### config.mk
export PLATFORM = asap7
export DESIGN_NAME = syndcnt_timer_ctrl
export DESIGN_NICKNAME = d
export VERILOG_FILES = /design/src/rtl/syndcnt_pkg.sv /design/src/rtl/m_syndcnt_bit.sv /design/src/rtl/syndcnt_timer_ctrl.sv
export SDC_FILE = /design/constraint.sdc
export NUM_CORES = 1
export LEC_CHECK = 0
export ABC_AREA = 0
export BUFFER_PORTS_ARGS = -buffer_cell BUFx4_ASAP7_75t_R
export CAP_MARGIN = 20
export CORE_ASPECT_RATIO = 0.5
export CORE_MARGIN = 1
export CORE_UTILIZATION = 50
export CORNER = TC
export CTS_BUF_LIST = BUFx4_ASAP7_75t_R BUFx8_ASAP7_75t_R
export CTS_CLUSTER_DIAMETER = 50
export DETAILED_ROUTE_END_ITERATION = 10
export HOLD_SLACK_MARGIN = 12.0
export PLACE_DENSITY = 0.74
export SKIP_LAST_GASP = 1
export SLEW_MARGIN = 10
export SYNTH_ARGS = -nofsm -noshare
export SYNTH_HDL_FRONTEND = slang
export SYNTH_SLANG_ARGS = --single-unit
### constraint.sdc
# times in ps, capacitances in fF
create_clock -name CLK -period 362 [get_ports CLK]
set_input_delay 18.1 -clock CLK [delete_from_list [all_inputs] [get_ports CLK]]
set_output_delay 18.1 -clock CLK [all_outputs]
set_load 1 [all_outputs]
### src/rtl/syndcnt_pkg.sv
// rtl/syndcnt_pkg.sv - shared types, defaults and prescale helper for the interval timer
package syndcnt_pkg;

  localparam int W_DEF  = 8;
  localparam int PW_DEF = 2;

  typedef enum logic [1:0] {
    ST_IDLE  = 2'd0,
    ST_ARM   = 2'd1,
    ST_COUNT = 2'd2,
    ST_DONE  = 2'd3
  } state_e;

  // Prescaler compare value for a given select: 2**psel - 1
  function automatic int unsigned psel_limit(input int unsigned psel);
    return (32'd1 << psel) - 32'd1;
  endfunction

endpackage

### src/rtl/m_syndcnt_bit.sv
// rtl/m_syndcnt_bit.sv - one toggle/clear cell of the synchronous down-counter chain
module m_syndcnt_bit (
  input  logic CLK,
  input  logic load,
  input  logic ld_d,
  input  logic borrow_in,
  input  logic en,
  output logic Q,
  output logic borrow_out
);

  logic q_q;

  // A bit toggles on a decrement only when every lower bit is zero
  always_ff @(posedge CLK) begin
    if (load) begin
      q_q <= ld_d;
    end else if (en && borrow_in) begin
      q_q <= ~q_q;
    end
  end

  assign Q          = q_q;
  assign borrow_out = borrow_in & ~q_q;

endmodule

### src/rtl/syndcnt_timer_ctrl.sv
// rtl/syndcnt_timer_ctrl.sv - interval timer FSM, prescaler, reload and interrupt around the counter chain
module syndcnt_timer_ctrl
  import syndcnt_pkg::*;
#(
  parameter int W  = W_DEF,
  parameter int PW = PW_DEF
) (
  input  logic          CLK,
  input  logic          RESETL,
  input  logic          LD,
  input  logic [W-1:0]  DIN,
  input  logic          GO,
  input  logic          STOP,
  input  logic          MODE,
  input  logic [PW-1:0] PSEL,
  input  logic          IACK,
  output logic [W-1:0]  Q,
  output logic          RUN,
  output logic          TC,
  output logic          INTL
);

  localparam int PRW = (1 << PW) - 1;

  state_e         state_q, state_d;
  logic [W-1:0]   reload_q, reload_d;
  logic [PRW-1:0] pre_q, pre_d;
  logic           tc_q, tc_d;
  logic           intl_q, intl_d;

  logic [W-1:0]   cnt;
  logic [W:0]     borrow;
  logic           cnt_load, cnt_en;
  logic [W-1:0]   cnt_ld_val;
  logic [PRW-1:0] limit;
  logic           tick, wrap, cnt_zero;

  assign limit = PRW'(psel_limit(32'(PSEL)));
  assign tick  = (pre_q == limit);
  assign wrap  = (pre_q >= limit);
  // The borrow out of the top cell is high exactly when the whole counter is zero
  assign cnt_zero = borrow[W];

  always_comb begin
    state_d    = state_q;
    pre_d      = pre_q;
    reload_d   = LD ? DIN : reload_q;
    tc_d       = 1'b0;
    intl_d     = IACK ? 1'b1 : intl_q;
    cnt_load   = 1'b0;
    cnt_en     = 1'b0;
    cnt_ld_val = reload_q;
    if (!RESETL) begin
      cnt_load   = 1'b1;
      cnt_ld_val = '0;
    end else if (STOP) begin
      state_d = ST_IDLE;
    end else if (GO && (state_q != ST_ARM)) begin
      state_d = ST_ARM;
    end else begin
      case (state_q)
        ST_ARM: begin
          state_d  = ST_COUNT;
          pre_d    = '0;
          cnt_load = 1'b1;
        end
        ST_COUNT: begin
          pre_d = wrap ? '0 : pre_q + 1'b1;
          if (tick) begin
            if (!cnt_zero) begin
              cnt_en = 1'b1;
            end else begin
              tc_d   = 1'b1;
              intl_d = 1'b0;
              if (MODE) cnt_load = 1'b1;
              else      state_d  = ST_DONE;
            end
          end
        end
        default: ;
      endcase
    end
  end

  always_ff @(posedge CLK) begin
    if (!RESETL) begin
      state_q  <= ST_IDLE;
      reload_q <= '0;
      pre_q    <= '0;
      tc_q     <= 1'b0;
      intl_q   <= 1'b1;
    end else begin
      state_q  <= state_d;
      reload_q <= reload_d;
      pre_q    <= pre_d;
      tc_q     <= tc_d;
      intl_q   <= intl_d;
    end
  end

  assign borrow[0] = 1'b1;

  for (genvar i = 0; i < W; i++) begin : g_cell
    m_syndcnt_bit u_bit (
      .CLK        (CLK),
      .load       (cnt_load),
      .ld_d       (cnt_ld_val[i]),
      .borrow_in  (borrow[i]),
      .en         (cnt_en),
      .Q          (cnt[i]),
      .borrow_out (borrow[i+1])
    );
  end

  assign Q    = cnt;
  assign RUN  = (state_q == ST_COUNT);
  assign TC   = tc_q;
  assign INTL = intl_q;

endmodule

======== Yosys cells after proc, flatten, opt, wreduce, memory -nomap -nowiden ========
Cells that the tools add are included.
operators by class
  $add $sub $neg .......................... 2
  multiply operators ...................... 0
  divide/modulo/power cells ............... 0
  $lt $le $gt $ge ......................... 1
  equality and inequality tests ........... 10
  shift-type cells ........................ 1
  mux-type cells .......................... 44
  bitwise logic cells ..................... 20
  reduce and logical (&&, ||, !) cells .... 24
operator list
  cell                 count
  $mux 1               36
  $reduce_bool 2->1    9
  $not 1->1            13
  $logic_and 1x1->1    8
  $mux 8               1
  $reduce_and 4->1     2
  $and 1x1->1          7
  $mux 2               3
  $ne 2x1->1 const B   3
  $ne 3x1->1 const B   2
  $pmux 3 s2           1
  $reduce_or 5->1      1
  $pmux 2 s2           1
  $add 3x1->3 const B  1
  $eq 3x3->1           1
  $ge 3x3->1           1
  $mux 3               1
  $ne 3x2->1 const B   1
  $reduce_and 3->1     1
  $reduce_bool 3->1    1
  $reduce_or 3->1      1
  $shl 1x2->3 const A  1
  $sub 3x1->3 const B  1
  $eq 2x1->1 const B   1
  4 further kinds      4
storage, ports and cells
  flip-flop bits (word level) ............. 23
  bits in latches ......................... 0
  RAM bits ................................ 0
  ROM bits ................................ 0
  bits of input ports ..................... 17
  output and inout bits ................... 11
  logic and storage cells ................. 116
  memories ................................ 0

======== Logic depth before layout (Yosys ltp) ========
Gate-level depths: netlist of the first run.
  depth in word-level cells ............... 17
  gate-level depth with buffers ........... 10
  gate-level depth less buffers ........... 7

======== By module ========
A second synthesis of the first run with hierarchy kept.
second synthesis, totals
  cells, all modules ...................... 176
  area, all modules ....................... 21.360 um^2
by module, submodules not included
  module              times used  cells an instance  area each (um^2)  sequential area each (um^2)
  syndcnt_timer_ctrl  1           120                13.195            4.374
  m_syndcnt_bit       8           7                  1.021             0.292

======== Least setup slack after synthesis of the first run ========
Ideal clock, no wire load.
  path type ............................... register to register
  from .................................... register g_cell[0].u_bit.q_q
  to ...................................... register g_cell[5].u_bit.q_q
  arrival ................................. 268.1 ps
  data required time ...................... 344.6 ps
  slack ................................... 76.4 ps
  cell stages (with the launch flop) ...... 9
  path buffers ............................ 1
  clock period less this slack ............ 285.6 ps
  path through ............................ DFFHQNx1 -> AND4x1 -> AND2x2 -> AND4x1 -> AND3x1 -> AO21x1 -> BUFx6f -> OR3x1 -> OA21x2
between the ends
  longest elaborated chain between the ends .. 16
  elaborated cells on any way between the ends .. 23
RTL lines
  item                                line                      RTL
  start, declared                     m_syndcnt_bit.sv:12       logic q_q;
  start signal, assigned              m_syndcnt_bit.sv:17       q_q <= ld_d;
  start signal, assigned              m_syndcnt_bit.sv:19       q_q <= ~q_q;
  $not 1->1 *                         m_syndcnt_bit.sv:24       assign borrow_out = borrow_in & ~q_q;
  $and 1x1->1 * (4 in series)         m_syndcnt_bit.sv:24
  $and 1x1->1 (3 in series)           m_syndcnt_bit.sv:24
  $mux 1                              syndcnt_timer_ctrl.sv:70  if (!cnt_zero) begin
  $mux 1                              syndcnt_timer_ctrl.sv:69  if (tick) begin
  $mux 1                              syndcnt_timer_ctrl.sv:61  case (state_q)
  $mux 1                              syndcnt_timer_ctrl.sv:58  end else if (GO && (state_q != ST_ARM)) begin
  $mux 1                              syndcnt_timer_ctrl.sv:56  end else if (STOP) begin
  $mux 1                              syndcnt_timer_ctrl.sv:53  if (!RESETL) begin
  $logic_and 1x1->1                   m_syndcnt_bit.sv:18       end else if (en && borrow_in) begin
  $reduce_bool 2->1 (no source line)  -
  end signal, assigned                m_syndcnt_bit.sv:17
  end signal, assigned                m_syndcnt_bit.sv:19
  end, declared                       m_syndcnt_bit.sv:12
Mark *: on every way between the ends. The rest lies on a longest branch, timed or not.
A chain may end at the register's enable or synchronous reset.

======== Final worst setup path of the first run ========
  from .................................... register pre_q[1]
  to ...................................... register g_cell[4].u_bit.q_q
between the ends
  longest elaborated chain between the ends .. 8
  elaborated cells on any way between the ends .. 14
RTL lines
  item                                line                      RTL
  start, declared                     syndcnt_timer_ctrl.sv:27  logic [PRW-1:0] pre_q, pre_d;
  start signal, assigned              syndcnt_timer_ctrl.sv:95  pre_q <= pre_d;
  $eq 3x3->1 *                        syndcnt_timer_ctrl.sv:39  assign tick = (pre_q == limit);
  $mux 1                              syndcnt_timer_ctrl.sv:69
  $mux 1                              syndcnt_timer_ctrl.sv:61
  $mux 1                              syndcnt_timer_ctrl.sv:58
  $mux 1                              syndcnt_timer_ctrl.sv:56
  $mux 1                              syndcnt_timer_ctrl.sv:53
  $logic_and 1x1->1                   m_syndcnt_bit.sv:18
  $reduce_bool 2->1 (no source line)  -
  end signal, assigned                m_syndcnt_bit.sv:17
  end signal, assigned                m_syndcnt_bit.sv:19
  end, declared                       m_syndcnt_bit.sv:12
Marks and branches as above.

==> metrics, run 1 <==
status=finished clean; Pwr Total=0.000154 W; Pwr Density=6590 mW/mm²; flop-to-flop setup slack=41 ps; combinational share of power=19.8%; vias in the first global route=1435; largest net degree at the start of global routing=18; P_sw=0.0000420 W; Int Power=0.000112 W; CTS tree=built; clk root buf=BUFx4; via count=1503; critical path class=register to register; Row Count=16; GRT Residual Overflow=0; Tot GR Track Use=6.05%; Clock power frac=27.3%; cell taking the most area after synthesis=DFFHQNx1; xor/xnor share of the synthesized area=2.36%; simple-gate area share of the yosys netlist=28.4%; 1st-iter DRT viols=55; count of input and output buffers=27; Initial Util=52.7%; # diodes=0; critical path required time=404 ps; # Post-CTS Setup Buffers=0; Post-Syn Instances=181; Routed Antenna Nets=0; reg2reg path depth=7; largest family of logic cells by synthesized area=simple AND/OR/NAND/NOR gates; Max Freq=3110 MHz; CTS clk-pin slew, worst paths=27 ps; RSZ-0062 raised after global routing=false; setup TNS=0 ps; post-synthesis adder-cell area fraction=0%; Sw Ratio=27.4%; Slew @ Worst Pin=83.2 ps; first-pass GRT wire length=570 µm; synthesized cell area=20.4 µm²; ys flop type=DFFHQNx1; min Tclk post-route=321 ps; Max-Slew Margin vs Limit=74.0%; Synth top cells by count=34 x INVx1, 23 x DFFHQNx1, 16 x AND3x1, 14 x NAND2x1, 12 x BUFx2; final wirelength=337 µm; Compound-Gate Fraction of Synth Area=20.6%; Die W=11.0 µm; Hold Vio Cnt, Final=0; register area share after synthesis=32.9%; post-DP HPWL=261 µm; most frequent cell after synthesis=INVx1; drc violations=0; top cells by area, synth=DFFHQNx1 33%, INVx1 7.3%, AND3x1 6.9%, NAND2x1 6.0%, OA211x2 5.7%; GP Congestion=0.530; clock tree buffer depth=2; Async SR Flop Fraction=0%; Clock Skew=2.81 ps; Syn-to-layout area delta=14.2%; via/cell ratio=6.51; max_cap viols=0; CP endpoint=g_cell[4].u_bit.Q; Nets=217; Skew-Pair Late Insertion Delay=54 ps; Yosys top cell area share=32.9%; crit-path max FO=10; layout cell share with drive strength beyond 1=36.7%; leakage=21.3 nW; Post-Syn Nets=198; Ys Warns=1; Clock Sinks=23; RR Startpoint=pre_q[1]; Yosys reg bits=23; register share of total power=52.9%; final setup fails=0; Initial DRT Pass Iterations=3; Core Area=38.7 µm²; crit path DAT=363 ps; synthesized area per cell=0.113 µm²; H-tree depth=1; worst min path class=primary input to register; die area=71.9 µm²; mean routed wirelength per cell=1.46 µm; Cell variety after synth=28; PostCTS Resize Cnt=0; Crit. Startpoint=pre_q[1]; Min Hold Slack=12.6 ps; RR Endpoint=g_cell[4].u_bit.Q; Worst Setup Start Kind=register; cts bufs inserted=3; CP endpoint kind=register; Die Y=6.52 µm; maximum VDD drop=2.22 mV; Slew Limit Fails=0; part of the cycle the worst path needs=88.7%; I/O pin total=28
layout by cell type, fill, tap and decap left out, types with 4 or more instances in the layout:
cell type and instances:
AND3x1 16, INVx1 34, AO21x1 9, AND4x1 8, AND5x1 4, BUFx4 30
AOI21x1 5, OR3x1 4, OA21x2 7, DFFHQNx1 23, OA211x2 10, AND2x2 9
NAND2x1 14
logic make-up (layout without fill, tap and decap cells):
group / Yosys count / after routing
AOI/OAI and AO/OA: 38 / 38
xor gates and xnor gates: 3 / 3
buffers and inverters: 55 / 73
DFF: 23 / 23
and+or+nand+nor: 62 / 62
registers in the layout, indices dropped and copies added, names as in the netlist:
name	flops
INTL	1
TC	1
g_cell.u_bit.Q	8
pre_q	3
reload_q	8
state_q	2
per-stage QoR:
stage	setup slack (ps)	util [%]	area, µm²	std cells
finish	40.9	60.2	23.3	231
global route	32.9	60.2	23.3	231
CTS	43.1	60.2	23.3	231
detailed placement	44.1	58.6	22.7	224
global placement	49.9	58.6	22.7	224
floorplan	76.4	-	20.4	181
how the worst min path moves through the flow:
| stage | startpoint | endpoint | slack, ps | cells after the start |
|---|---|---|---|---|
| floorplan | GO | state_q[1] | 43 | 2 |
| global placement | RESETL | pre_q[0] | 62 | 2 |
| detailed placement | RESETL | pre_q[0] | 62 | 2 |
| CTS | STOP | state_q[0] | 12 | 4 |
| global route | STOP | state_q[0] | 14 | 4 |
| finish | STOP | state_q[0] | 13 | 4 |
routing by layer:
metal  global-route usage, %  vias to the layer above  share of wire (%)  routed length [µm]
M7                         0                        -                  0                   0
M6                         0                        0                  0                   0
M5                      1.47                        0                3.0                  10
M4                      2.74                       17                8.3                  28
M3                      11.9                       77                 46                 154
M2                      13.3                      778                 42                 142
M1                         -                      631                  -                   -
cell type report:
type                       count  area [µm²]
clock buffer                   3       0.306
clock inverter                 1      0.0875
fill                         211        15.4
inverter                      38        1.74
multi-input combinational    103        10.5
sequential                    23        6.71
tap                           32       0.933
timing repair buffer          31        3.06
power groups by stage:
stage | logic (W) | registers (W) | clock network (W)
3_5_place_dp | 0.0000299 | 0.0000843 | 0
5_1_grt | 0.0000320 | 0.0000813 | 0.0000444
3_3_place_gp | 0.0000295 | 0.0000842 | 0
6_report | 0.0000304 | 0.0000812 | 0.0000419
4_1_cts | 0.0000305 | 0.0000812 | 0.0000424
2_1_floorplan | 0.0000235 | 0.0000838 | 0
what timing repair did:
action                                  CTS  global route
endpoints found under the setup margin    0             0
endpoints found under the hold margin     5             0
hold buffers                              3             0
critical path, cell delays in order (launching register included):
cell      delay (ps)
DFFHQNx1          83
INVx3             13
AND3x1            17
OA211x2           31
OR3x1             52
AO21x1            60
AO21x1            36
AOI22x1           15
Note: power is estimated with default switching activity, not from simulation.
==> run 2: changes to the inputs <==
Settings changed: PLACE_DENSITY 0.74 to 0.73, SYNTH_HIERARCHICAL set to 1, SYNTH_MINIMUM_KEEP_SIZE set to 0.
Clock period 362 ps to 410 ps, I/O delays scaled along.
==> metrics, run 2 <==
register area share after synthesis=31.4%; Die Y=6.62 µm; final wirelength=311 µm; drc violations=0; min Tclk post-route=385 ps; Post-Syn Instances=176; ys flop type=DFFHQNx1; Max Freq=2590 MHz; crit-path max FO=16; clk root buf=BUFx4; PostCTS Resize Cnt=0; critical path class=register to register; Crit path largest cell delay=68 ps; Yosys reg bits=23; mean routed wirelength per cell=1.31 µm; count of input and output buffers=27; via/cell ratio=5.79; Hold Vio Cnt, Final=0; Clock Sinks=23; Slew @ Worst Pin=94.8 ps; Inst Count DP=231; CTS clk-pin slew, worst paths=26 ps; Tot GR Track Use=5.70%; H-tree depth=1; via count=1372; layout cell share with drive strength beyond 1=45.4%; setup TNS=0 ps; Async SR Flop Fraction=0%; CTS tree=built; Synth top cells by count=29 x INVx1, 23 x DFFHQNx1, 20 x AND2x2, 16 x NAND2x1, 11 x OA211x2; maximum VDD drop=1.99 mV; synthesized cell area=21.4 µm²; most frequent cell after synthesis=INVx1; top cells by area, synth=DFFHQNx1 31%, AND2x2 8.2%, NAND2x1 6.6%, XNOR2x1 6.6%, AND2x4 6.1%; crit path DAT=425 ps; most common cell after layout, fill and taps aside=BUFx4; Nets=223; Clock Skew=3.17 ps; Pwr Density=5520 mW/mm²; Core Area=39.7 µm²; post-DP HPWL=246 µm; leakage=25.9 nW; I/O pin total=28; Finished Layout Cells=237; CP endpoint kind=register; vias in the first global route=1338; Skew-Pair Late Insertion Delay=54 ps; cts bufs inserted=3; part of the cycle the worst path needs=94.0%; Syn-to-layout area delta=17.6%; largest net degree at the start of global routing=23; Max-Slew Margin vs Limit=70.4%; critical path required time=450 ps; max_cap viols=0; most frequent cells in the layout=30 x BUFx4, 29 x INVx1, 23 x DFFHQNx1; Worst Setup Start Kind=register; RSZ-0062 raised after global routing=false; Layout Cell Area excl Fill=25.1 µm²; final setup fails=0; Die W=11.2 µm; status=finished clean; M2 WL=135 µm; CP most frequent cell=AND2x2; Initial Util=53.9%; Slew Limit Fails=0; routed length on M3=143 µm; first-pass GRT wire length=546 µm; GRT Residual Overflow=0; Yosys top cell area share=31.4%; CP Cell Sequence=AND2x2 > AND2x2 > AND2x2 > AND2x2 > AND2x2 > AND2x2 > AND2x2 > AND2x2 > OA21x2 > AO221x2 > NAND2x1 > OAI21x1; Detail Route M4 WL=22 µm; FILL cells=232; Row Count=16; placed cell area=24.6 µm²; cell taking the most area after synthesis=DFFHQNx1; Initial DRT Pass Iterations=3; synthesized area per cell=0.121 µm²; # diodes=0; die area=74.5 µm²; Ys Warns=40; Crit-path slowest cell=AO221x2; GP Congestion=0.483; Cell variety after synth=24; worst min path class=primary input to register; 1st-iter DRT viols=22; Routed Antenna Nets=0; flop-to-flop setup slack=25 ps; clock tree buffer depth=2
[run 2: changes by cell type in the layout (fill, tap and decap cells not counted), sizes merged, moves of 5 or more]
cell / delta
AND3: -7
AND4: -5
XNOR2: +5
OAI21: +8
AND2: +19
[run 2: what timing repair did]
action,4_1_cts,5_1_grt
setup buffers,0,0
hold buffers,2,0
endpoints found under the hold margin,2,0
[run 2: critical path, delay by kind of cell (launching register included)]
family,cells,cell delay (ps)
compound gates,3,106
flops,1,57
simple gates,9,205
[run 2: layer usage]
layer | GRT usage, % | vias to the layer above | part of all wire (%)
M1 | - | 596 | -
M2 | 12.2 | 717 | 43
M3 | 11.5 | 41 | 46
M4 | 2.52 | 18 | 7.1
M5 | 1.50 | 0 | 3.2
M6 | 0 | 0 | 0
M7 | 0 | - | 0
[run 2: logic make-up after synthesis]
kind of cell              after synthesis  synth area share (%)
AOI/OAI and AO/OA                      35                  18.9
xor gates and xnor gates                8                  6.55
buffers and inverters                  44                  13.4
DFF                                    23                  31.4
other                                   1                 0.205
and+or+nand+nor                        65                  29.6
[run 2: metrics by stage]
step | setup WS, ps | utilization (%) | total power (W) | hold slack, ps
after global routing | 11.8 | 63.3 | 0.000143 | 13.7
after floorplan | 22.3 | - | 0.0000970 | 46.4
after detailed placement | 27.2 | 62.1 | 0.000106 | 67.3
after CTS | 23.4 | 63.3 | 0.000139 | 12.2
final | 24.5 | 63.3 | 0.000139 | 12.8
after global placement | 31.3 | 62.1 | 0.000106 | 66.9
[run 2: final timing paths]
check,from,endpoint,depth (start not counted)
worst min register to register,INTL,INTL,2
worst max-delay path,g_cell[0].u_bit/Q,g_cell[6].u_bit/Q,12
worst max register to register,g_cell[0].u_bit/Q,g_cell[6].u_bit/Q,12
worst min-delay path,MODE,state_q[0],4
[run 2: power by group]
group          switching (W)  total [W]  internal, W
clock              0.0000214  0.0000354    0.0000140
sequential        0.00000298  0.0000728    0.0000699
combinational      0.0000139  0.0000304    0.0000164
[run 2: cell type report]
cell class                 count  area [µm²]  area share, %
multi-input combinational    108        11.8           46.8
sequential                    23        6.71           26.7
timing repair buffer          30        2.99           11.9
inverter                      38        2.27           9.05
tap                           32       0.933           3.71
clock buffer                   3       0.306           1.22
tie                            2      0.0875          0.348
clock inverter                 1      0.0583          0.232
